[config.mk]
export PLATFORM = asap7
export DESIGN_NAME = keypad_input_unit
export DESIGN_NICKNAME = d
export VERILOG_FILES = /design/src/rtl/keypad_input_unit.sv
export SDC_FILE = /design/constraint.sdc
export NUM_CORES = 1
export LEC_CHECK = 0
export BUFFER_PORTS_ARGS = -buffer_cell BUFx3_ASAP7_75t_R
export CORE_ASPECT_RATIO = 0.7
export CORE_MARGIN = 0.75
export CORE_UTILIZATION = 30
export CORNER = TC
export DETAILED_ROUTE_END_ITERATION = 8
export GPL_ROUTABILITY_DRIVEN = 1
export PLACE_DENSITY = 0.46
export SLEW_MARGIN = 25
export SYNTH_ARGS = -nofsm -noshare
export SYNTH_HDL_FRONTEND = slang
export SYNTH_SLANG_ARGS = --single-unit
[constraint.sdc]
# times in ps, capacitances in fF
create_clock -name clk -period 410 [get_ports clk]
set_clock_uncertainty 5 [all_clocks]
set_input_delay 20.5 -clock clk [delete_from_list [all_inputs] [get_ports clk]]
set_output_delay 20.5 -clock clk [all_outputs]
set_load 2 [all_outputs]
[src/rtl/keypad_input_unit.sv]
// Scans a 4x4 active-low keypad, debounces presses and assembles hex digits into a value
// that is published to the CPU with a valid/read handshake. Define KEYPAD_ECHO_EN to add echo_data.
module keypad_input_unit #(
   parameter int SCAN_DIV        = 1000,
   parameter int DEBOUNCE_CYCLES = 20000,
   parameter int MAX_DIGITS      = 7
) (
   input  logic        clk,
   input  logic        rst,
   input  logic [3:0]  row_in,
   output logic [3:0]  col_out,
   input  logic        input_enable,
   input  logic        cpu_read,
   output logic [31:0] read_data,
   output logic        key_valid
`ifdef KEYPAD_ECHO_EN
   ,
   output logic [31:0] echo_data
`endif
);

   localparam int SCAN_W = $clog2(SCAN_DIV);
   localparam int DEB_W  = $clog2(DEBOUNCE_CYCLES + 1);
   localparam logic [SCAN_W-1:0] SCAN_LAST = SCAN_W'(SCAN_DIV - 1);
   localparam logic [DEB_W-1:0]  DEB_LAST  = DEB_W'(DEBOUNCE_CYCLES - 1);
   localparam logic [3:0]        MAX_CNT   = 4'(MAX_DIGITS);

   typedef enum logic [1:0] {SCAN, DEBOUNCE, ACTION, RELEASE} state_t;

   state_t            state;
   logic [SCAN_W-1:0] scan_cnt;
   logic [DEB_W-1:0]  deb_cnt;
   logic [1:0]        key_row;
   logic [1:0]        key_col;
   logic [3:0]        row_pat;
   logic [27:0]       acc;
   logic [3:0]        cnt;
   logic [27:0]       data;
   logic              valid;
   logic              overrun;

   logic [3:0] row_low;
   logic       one_row;
   logic [1:0] row_idx;
   logic [1:0] col_idx;
   logic [3:0] nibble;
   logic       is_back;
   logic       is_enter;
   logic       commit;

   assign row_low = ~row_in;
   assign one_row = (row_low != 4'd0) && ((row_low & (row_low - 4'd1)) == 4'd0);

   always_comb begin
      row_idx = 2'd0;
      case (row_low)
         4'b0010: row_idx = 2'd1;
         4'b0100: row_idx = 2'd2;
         4'b1000: row_idx = 2'd3;
         default: row_idx = 2'd0;
      endcase
      col_idx = 2'd0;
      case (col_out)
         4'b1101: col_idx = 2'd1;
         4'b1011: col_idx = 2'd2;
         4'b0111: col_idx = 2'd3;
         default: col_idx = 2'd0;
      endcase
   end

   // Column 3 holds A-D, row 3 holds *,0,#,D; the remaining 3x3 block is 1..9 in reading order.
   always_comb begin
      nibble   = 4'd0;
      is_back  = 1'b0;
      is_enter = 1'b0;
      if (key_col == 2'd3) begin
         nibble = 4'hA + {2'b00, key_row};
      end else if (key_row == 2'd3) begin
         case (key_col)
            2'd0:    is_back  = 1'b1;
            2'd1:    nibble   = 4'd0;
            default: is_enter = 1'b1;
         endcase
      end else begin
         nibble = {key_row, 2'b00} - {2'b00, key_row} + {2'b00, key_col} + 4'd1;
      end
   end

   assign commit = (state == ACTION) && input_enable && is_enter;

   always_ff @(posedge clk) begin
      if (rst) begin
         state    <= SCAN;
         col_out  <= 4'b1110;
         scan_cnt <= '0;
         deb_cnt  <= '0;
         key_row  <= 2'd0;
         key_col  <= 2'd0;
         row_pat  <= 4'hF;
         acc      <= '0;
         cnt      <= 4'd0;
         data     <= '0;
         valid    <= 1'b0;
         overrun  <= 1'b0;
      end else begin
         case (state)
            SCAN: begin
               if (scan_cnt == SCAN_LAST) begin
                  scan_cnt <= '0;
                  if (one_row) begin
                     key_row <= row_idx;
                     key_col <= col_idx;
                     row_pat <= row_in;
                     deb_cnt <= '0;
                     state   <= DEBOUNCE;
                  end else begin
                     col_out <= {col_out[2:0], col_out[3]};
                  end
               end else begin
                  scan_cnt <= scan_cnt + SCAN_W'(1);
               end
            end
            DEBOUNCE: begin
               if (row_in != row_pat) begin
                  col_out  <= {col_out[2:0], col_out[3]};
                  scan_cnt <= '0;
                  state    <= SCAN;
               end else if (deb_cnt == DEB_LAST) begin
                  state <= ACTION;
               end else begin
                  deb_cnt <= deb_cnt + DEB_W'(1);
               end
            end
            ACTION: begin
               if (input_enable) begin
                  if (is_enter) begin
                     acc <= '0;
                     cnt <= 4'd0;
                  end else if (is_back) begin
                     if (cnt != 4'd0) begin
                        acc <= acc >> 4;
                        cnt <= cnt - 4'd1;
                     end
                  end else if (cnt < MAX_CNT) begin
                     acc <= {acc[23:0], nibble};
                     cnt <= cnt + 4'd1;
                  end
               end
               deb_cnt <= '0;
               state   <= RELEASE;
            end
            RELEASE: begin
               if (row_in != 4'hF) begin
                  deb_cnt <= '0;
               end else if (deb_cnt == DEB_LAST) begin
                  col_out  <= {col_out[2:0], col_out[3]};
                  scan_cnt <= '0;
                  state    <= SCAN;
               end else begin
                  deb_cnt <= deb_cnt + DEB_W'(1);
               end
            end
            default: state <= SCAN;
         endcase

         // A commit that lands on an unread word flags overrun unless the CPU reads in that same cycle.
         if (commit) begin
            data    <= acc;
            valid   <= 1'b1;
            overrun <= valid && !cpu_read;
         end else if (cpu_read) begin
            valid   <= 1'b0;
            overrun <= 1'b0;
         end
      end
   end

   assign read_data = {valid, overrun, 2'b00, data};
   assign key_valid = valid;

`ifdef KEYPAD_ECHO_EN
   assign echo_data = {1'b0, cnt[2:0], acc};
`endif

endmodule

==> results.json, run 1 <==
{
  "routed_via_density": 7.25,
  "yosys_warnings": 1,
  "die_area_um2": 303,
  "syn_inst": 587,
  "drv.max_cap_violation_count": 0,
  "final.setup.tns_ps": 0,
  "clock_tree.buffer_depth": 2,
  "worst_path_largest_cell_delay_ps": 82,
  "grt_use_total": 0.0608,
  "crit_path_start": "key_row[0]$_SDFFE_PP0P_",
  "drt_pre_antenna_iters": 4,
  "critical_path_arrival_ps": 413,
  "synth_compound_area_frac": 0.258,
  "first_pass_grt_wire_length_um": 2360,
  "post-dp-hpwl_um": 1030,
  "holdBufCountCts": 8,
  "final_antenna_diode_count": 0,
  "dp_cells": 693,
  "path_cells": "INVx1 -> AND3x1 -> AND2x2 -> FAx1 -> INVx1 -> AND3x1 -> AO21x1 -> OR3x1 -> OA211x2",
  "cellLeakagePower_nw": 83.3,
  "maxClockFrequency_mhz": 2870,
  "grt_max_degree": 60,
  "netlist_area_um2": 75.8,
  "area.sequential_um2": 29.5,
  "ant_nets": 0,
  "final_nets": 624,
  "flow.area_growth_from_synthesis_pct": 9.19,
  "slew_viol_final": 0,
  "critical_path.n_buffers_inverters": 2,
  "report.final.setup_viol": 0,
  "asyncSetResetFlopFracSynth": 0,
  "core-area_um2": 251,
  "cts_post_setup_buffers_inserted": 0,
  "synth_comb_area_leader": "compound AO/OA/AOI/OAI gates",
  "clk_pin_slew_worst_paths_ps": 34,
  "worst_setup_path_endpoint": "cnt[2]$_SDFFE_PP0P_",
  "fillers": 1172,
  "start_kind": "flip-flop",
  "synth_top_cells_by_area": "DFFHQNx1_ASAP7_75t_R 39%, OA211x2_ASAP7_75t_R 12%, NAND2x1_ASAP7_75t_R 6.0%",
  "multi_input_comb_area_um2": 39.8,
  "path_delay_family": "simple AND/OR/NAND/NOR gates",
  "normalized_max_slew_margin": 0.500,
  "floorplan.io_pins": 45,
  "synth_simple_gate_area_share": 0.242,
  "path_type_of_the_worst_min_delay_path": "primary input to flip-flop",
  "post_synth_num_cell_types": 37,
  "die-width_um": 20.5,
  "crit_path_end_kind": "flip-flop",
  "synthesis.area_per_instance_um2": 0.129,
  "vdd.ir_drop.worst_v": 0.00212,
  "synth_top_area_share": 0.388,
  "rows": 49,
  "seq_area_frac_synth": 0.388,
  "die_height_um": 14.8,
  "critical_path.reg2reg.endpoint": "cnt[2]$_SDFFE_PP0P_",
  "postRouteWirelength_um": 1490,
  "port_buffers": 42,
  "synthAdderAreaFrac": 0.00269,
  "largest_area_contributor_in_the_netlist": "DFFHQNx1_ASAP7_75t_R",
  "wl_per_cell_um": 2.08,
  "worst_hold_path.num_cells": 5,
  "tritoncts.num_buffers": 9,
  "cells_on_worst_reg2reg_path": 9,
  "synthXorXnorAreaFrac": 0.0215,
  "post_layout_cell_count": 718,
  "final.min_clock_period_ps": 348,
  "final_hold_viol_count": 0,
  "gpl.final_weighted_congestion": 0.525,
  "synth.ff_latch_count": 101,
  "first_global_vias": 4610,
  "cts_resized": 0,
  "r2r_setup_slack_ps": 62,
  "drt_iter0_markers": 188,
  "tightestPinTransition_ps": 160,
  "most-common-layout-cells": "101 x DFFHQNx1_ASAP7_75t_R, 77 x OA211x2_ASAP7_75t_R, 65 x INVx1_ASAP7_75t_R, 52 x NAND2x1_ASAP7_75t_R, 51 x BUFx3_ASAP7_75t_R",
  "run_status": "finished, final reports clean",
  "cts_root_buf": "BUFx4_ASAP7_75t_R",
  "initial_core_util": 0.302,
  "pre_cts_setup_slack_ps": 65.2,
  "setup_repair_after_global_routing_missed_its_margin": "false",
  "finalWorstSetupSlack_ps": 61.8,
  "worstReg2RegStart": "key_row[0]$_SDFFE_PP0P_",
  "level_count_of_the_clock_h_tree": 3,
  "total_clock_sinks": 101,
  "cp_slowest_cell": "DFFHQNx1_ASAP7_75t_R",
  "tritoncts": "done",
  "grt_overflow_total": 0,
  "clk_latency_ps": 71,
  "dr_total_vias": 5207,
  "tcrit_tclk_final": 0.849,
  "crit_cells": 9,
  "critical_path_peak_fanout": 8,
  "power_density_nw_per_um2": 5830,
  "drive_above_1_share": 0.344,
  "route.detailed.drc": 0,
  "critical_path_class": "flip-flop to flip-flop",
  "critical_path_required_ps": 475,
  "final_common_cell": "DFFHQNx1_ASAP7_75t_R",
  "synth_flop_cell": "DFFHQNx1_ASAP7_75t_R"
}
-- worst register-to-register path, stage by stage, from the launching register on --
cell and delay [ps]:
DFFHQNx1_ASAP7_75t_R 82, INVx1_ASAP7_75t_R 37, AND3x1_ASAP7_75t_R 41, AND2x2_ASAP7_75t_R 32
FAx1_ASAP7_75t_R 31, INVx1_ASAP7_75t_R 19, AND3x1_ASAP7_75t_R 20, AO21x1_ASAP7_75t_R 21
OR3x1_ASAP7_75t_R 28, OA211x2_ASAP7_75t_R 35
-- cell usage after synthesis, types with 8 or more instances --
cell type,n
AND2x2_ASAP7_75t_R,10
AND3x1_ASAP7_75t_R,17
AND4x1_ASAP7_75t_R,8
AO21x1_ASAP7_75t_R,24
AOI211x1_ASAP7_75t_R,21
BUFx2_ASAP7_75t_R,36
BUFx3_ASAP7_75t_R,9
DFFHQNx1_ASAP7_75t_R,101
INVx1_ASAP7_75t_R,65
NAND2x1_ASAP7_75t_R,52
NOR2x1_ASAP7_75t_R,22
OA211x2_ASAP7_75t_R,77
OA21x2_ASAP7_75t_R,18
OAI21x1_ASAP7_75t_R,11
OR2x2_ASAP7_75t_R,14
OR3x1_ASAP7_75t_R,43
OR4x1_ASAP7_75t_R,12
-- logic make-up (layout without fill, tap and decap cells) --
family | count (synthesis) | count (layout)
and+or+nand+nor | 196 | 196
xor gates and xnor gates | 10 | 10
other | 1 | 2
adders and majority gates | 1 | 1
DFF | 101 | 101
buffers and inverters | 113 | 145
AOI/OAI and AO/OA | 165 | 165
-- layout make-up --
cell class,count,share of cell area
clock inverters,7,0.0153
flip-flops and latches,101,0.356
well taps,98,0.0345
repair buffers,63,0.0671
inverters,66,0.0350
multi-input cells,372,0.480
clock buffers,9,0.0111
tie cells,2,0.00106
-- sequential cells by signal, summed over array words and instances (netlist names) --
name       count
scan_cnt      10
key_row        2
cnt            4
row_pat        4
col_out        4
key_col        2
deb_cnt       15
state          2
acc           28
overrun        1
key_valid      1
data          28
-- through the flow --
stage / util / instance area [um2] / power, W / hold slack, ps
2_1_floorplan: - / 75.9 / 0.000316 / 31.9
3_3_place_gp: 0.319 / 80.0 / 0.000319 / 50.2
3_5_place_dp: 0.319 / 80.0 / 0.000319 / 50.4
4_1_cts: 0.330 / 82.7 / 0.000488 / 0.224
5_1_grt: 0.330 / 82.8 / 0.000495 / 0.381
6_report: 0.330 / 82.8 / 0.000483 / 5.22
-- how the worst min path moves through the flow --
stage | start | endpoint | slack (ps)
final | cpu_read | key_valid$_SDFFE_PP0P_ | 5
after global routing | cpu_read | key_valid$_SDFFE_PP0P_ | 0.4
after CTS | row_in[0] | key_row[0]$_SDFFE_PP0P_ | 0.2
after detailed placement | cpu_read | key_valid$_SDFFE_PP0P_ | 50
after global placement | cpu_read | key_valid$_SDFFE_PP0P_ | 50
after floorplan | cpu_read | key_valid$_SDFFE_PP0P_ | 32
-- routing by layer --
layer  global-route usage  wire length [um]  up-vias
M2                  0.170               762     2863
M6                      0                 0        0
M7                      0                 0        -
M5                 0.0129                25        0
M1                      -                 -     2110
M3                 0.0972               600      212
M4                 0.0184               103       22
-- where the power goes --
group	internal [W]	leakage, nW	switching (W)
sequential	0.000289	22.0	0.00000132
combinational	0.00000616	59.0	0.0000101
clock	0.0000542	2.27	0.000122
(Power assumes the default switching activity.)
==> run 2: changes to the inputs <==
- clock period: 410 -> 340 ps (I/O delays scaled with it)
==> results.json, run 2 (synthesis gave the netlist of run 1 again) <==
{
  "final_antenna_diode_count": 0,
  "floorplan.io_pins": 45,
  "die-width_um": 20.5,
  "seqPwrFrac": 0.538,
  "initial_core_util": 0.302,
  "cell_internal_pwr_w": 0.000501,
  "finish.instance_area_um2": 84.8,
  "die_area_um2": 303,
  "final.min_clock_period_ps": 312,
  "cells_on_worst_reg2reg_path": 6,
  "flow.area_growth_from_synthesis_pct": 11.9,
  "grt_max_degree": 50,
  "post-dp-hpwl_um": 1030,
  "run_status": "finished, final reports clean",
  "drv.max_cap_violation_count": 0,
  "power_density_nw_per_um2": 7680,
  "clock_tree.buffer_depth": 2,
  "cts_root_buf": "BUFx4_ASAP7_75t_R",
  "setup_repair_after_global_routing_missed_its_margin": "false",
  "core-area_um2": 251,
  "worst_hold_path.num_cells": 5,
  "wl_per_cell_um": 2.08,
  "ant_nets": 0,
  "final_hold_viol_count": 0,
  "cts_post_setup_buffers_inserted": 0,
  "tritoncts.num_buffers": 9,
  "critical_path_class": "flip-flop to flip-flop",
  "cts_resized": 0,
  "drt_pre_antenna_iters": 2,
  "routed_via_density": 7.19,
  "switching_share_of_power": 0.231,
  "reg.largest.list": "acc x28, data x28, deb_cnt x15",
  "area.sequential_um2": 29.5,
  "place_area_um2": 81.0,
  "dr_total_vias": 5241,
  "holdBufCountCts": 10,
  "postRouteWirelength_um": 1520,
  "start_kind": "flip-flop",
  "share_clk_of_total_power": 0.430,
  "critical_path_required_ps": 402,
  "total_switching_power_w": 0.000150,
  "total_clock_sinks": 101,
  "fillers": 1194,
  "crit_cells": 6,
  "most-common-layout-cells": "100 x DFFHQNx1_ASAP7_75t_R, 77 x OA211x2_ASAP7_75t_R, 63 x INVx1_ASAP7_75t_R, 61 x BUFx3_ASAP7_75t_R, 52 x NAND2x1_ASAP7_75t_R",
  "tcrit_tclk_final": 0.919,
  "route.detailed.drc": 0,
  "drive_above_1_share": 0.360,
  "tightestPinTransition_ps": 122,
  "maxClockFrequency_mhz": 3200,
  "grt_use_total": 0.0622,
  "report.final.setup_viol": 0,
  "rows": 49,
  "vdd.ir_drop.worst_v": 0.00324,
  "tritoncts": "done",
  "critical_path_peak_fanout": 15,
  "final_nets": 635,
  "first_pass_grt_wire_length_um": 2400,
  "level_count_of_the_clock_h_tree": 3,
  "clk_pin_slew_worst_paths_ps": 32,
  "worst_path_largest_cell_delay_ps": 77,
  "clk_latency_ps": 69,
  "path_type_of_the_worst_min_delay_path": "primary input to flip-flop",
  "grt_overflow_total": 0,
  "path_cells": "NOR3x1 -> AND4x1 -> OA21x2 -> OA21x2 -> NOR2x1 -> OA211x2",
  "cpMostUsedCell": "OA21x2_ASAP7_75t_R",
  "first_global_vias": 4816,
  "slew_viol_final": 0,
  "cellLeakagePower_nw": 87.4,
  "critical_path.n_buffers_inverters": 0,
  "cp_slowest_cell": "DFFHQNx1_ASAP7_75t_R",
  "multi_input_comb_area_um2": 39.8,
  "die_height_um": 14.8,
  "comb_power_share": 0.032,
  "drt_iter0_markers": 135,
  "final.setup.tns_ps": 0,
  "crit_path_end_kind": "flip-flop",
  "critical_path_arrival_ps": 374,
  "gpl.final_weighted_congestion": 0.537,
  "path_delay_family": "compound AO/OA/AOI/OAI gates",
  "normalized_max_slew_margin": 0.619,
  "port_buffers": 42,
  "final_common_cell": "DFFHQNx1_ASAP7_75t_R"
}
[run 2: layout make-up]
type	count	share of cell area
clock buffer	12	0.0263
clock inverter	4	0.0101
inverter	66	0.0347
multi-input combinational	372	0.469
sequential	101	0.347
tap	98	0.0337
tie	2	0.00103
timing repair buffer	74	0.0773
[run 2: path summary, 6_finish.rpt]
path / from / end / slack (ps)
worst max-delay path: scan_cnt[8]$_SDFFE_PP0P_ / deb_cnt[9]$_SDFFE_PP0P_ / 28
worst max register to register: scan_cnt[8]$_SDFFE_PP0P_ / deb_cnt[9]$_SDFFE_PP0P_ / 28
worst min register to register: deb_cnt[3]$_SDFFE_PP0P_ / deb_cnt[3]$_SDFFE_PP0P_ / 60
worst min-delay path: cpu_read / key_valid$_SDFFE_PP0P_ / 3
[run 2: per-stage QoR]
stage               setup WS (ps)  cells  total power [W]  utilization  hold WS [ps]
floorplan                    1.34    588         0.000382            -          28.4
global placement             33.7    703         0.000385        0.323          45.6
detailed placement           31.8    703         0.000385        0.323          46.1
CTS                          25.9    729         0.000656        0.338         0.744
global route                 11.0    729         0.000666        0.338         0.526
finish                       27.6    729         0.000651        0.338          2.52
[run 2: power by group through the flow]
| stage | sequential [W] | combinational [W] | clock, W |
|---|---|---|---|
| 2_1_floorplan | 0.000366 | 0.0000157 | 0 |
| 3_3_place_gp | 0.000366 | 0.0000187 | 0 |
| 3_5_place_dp | 0.000366 | 0.0000189 | 0 |
| 4_1_cts | 0.000350 | 0.0000210 | 0.000285 |
| 5_1_grt | 0.000350 | 0.0000221 | 0.000293 |
| 6_report | 0.000350 | 0.0000208 | 0.000280 |
[run 2: layer usage]
| layer | share of wire | GRT usage | routed length, um | vias up |
|---|---|---|---|---|
| M1 | - | - | - | 2132 |
| M2 | 0.51 | 0.170 | 772 | 2899 |
| M3 | 0.41 | 0.103 | 619 | 183 |
| M4 | 0.064 | 0.0185 | 97 | 27 |
| M5 | 0.017 | 0.0130 | 25 | 0 |
| M6 | 0 | 0 | 0 | 0 |
| M7 | 0 | 0 | 0 | - |
[run 2: tightest hold or removal path, cell delays in order]
cell,delay (ps)
BUFx2_ASAP7_75t_R,13
BUFx3_ASAP7_75t_R,15
BUFx2_ASAP7_75t_R,18
NOR2x1_ASAP7_75t_R,9
OA21x2_ASAP7_75t_R,22
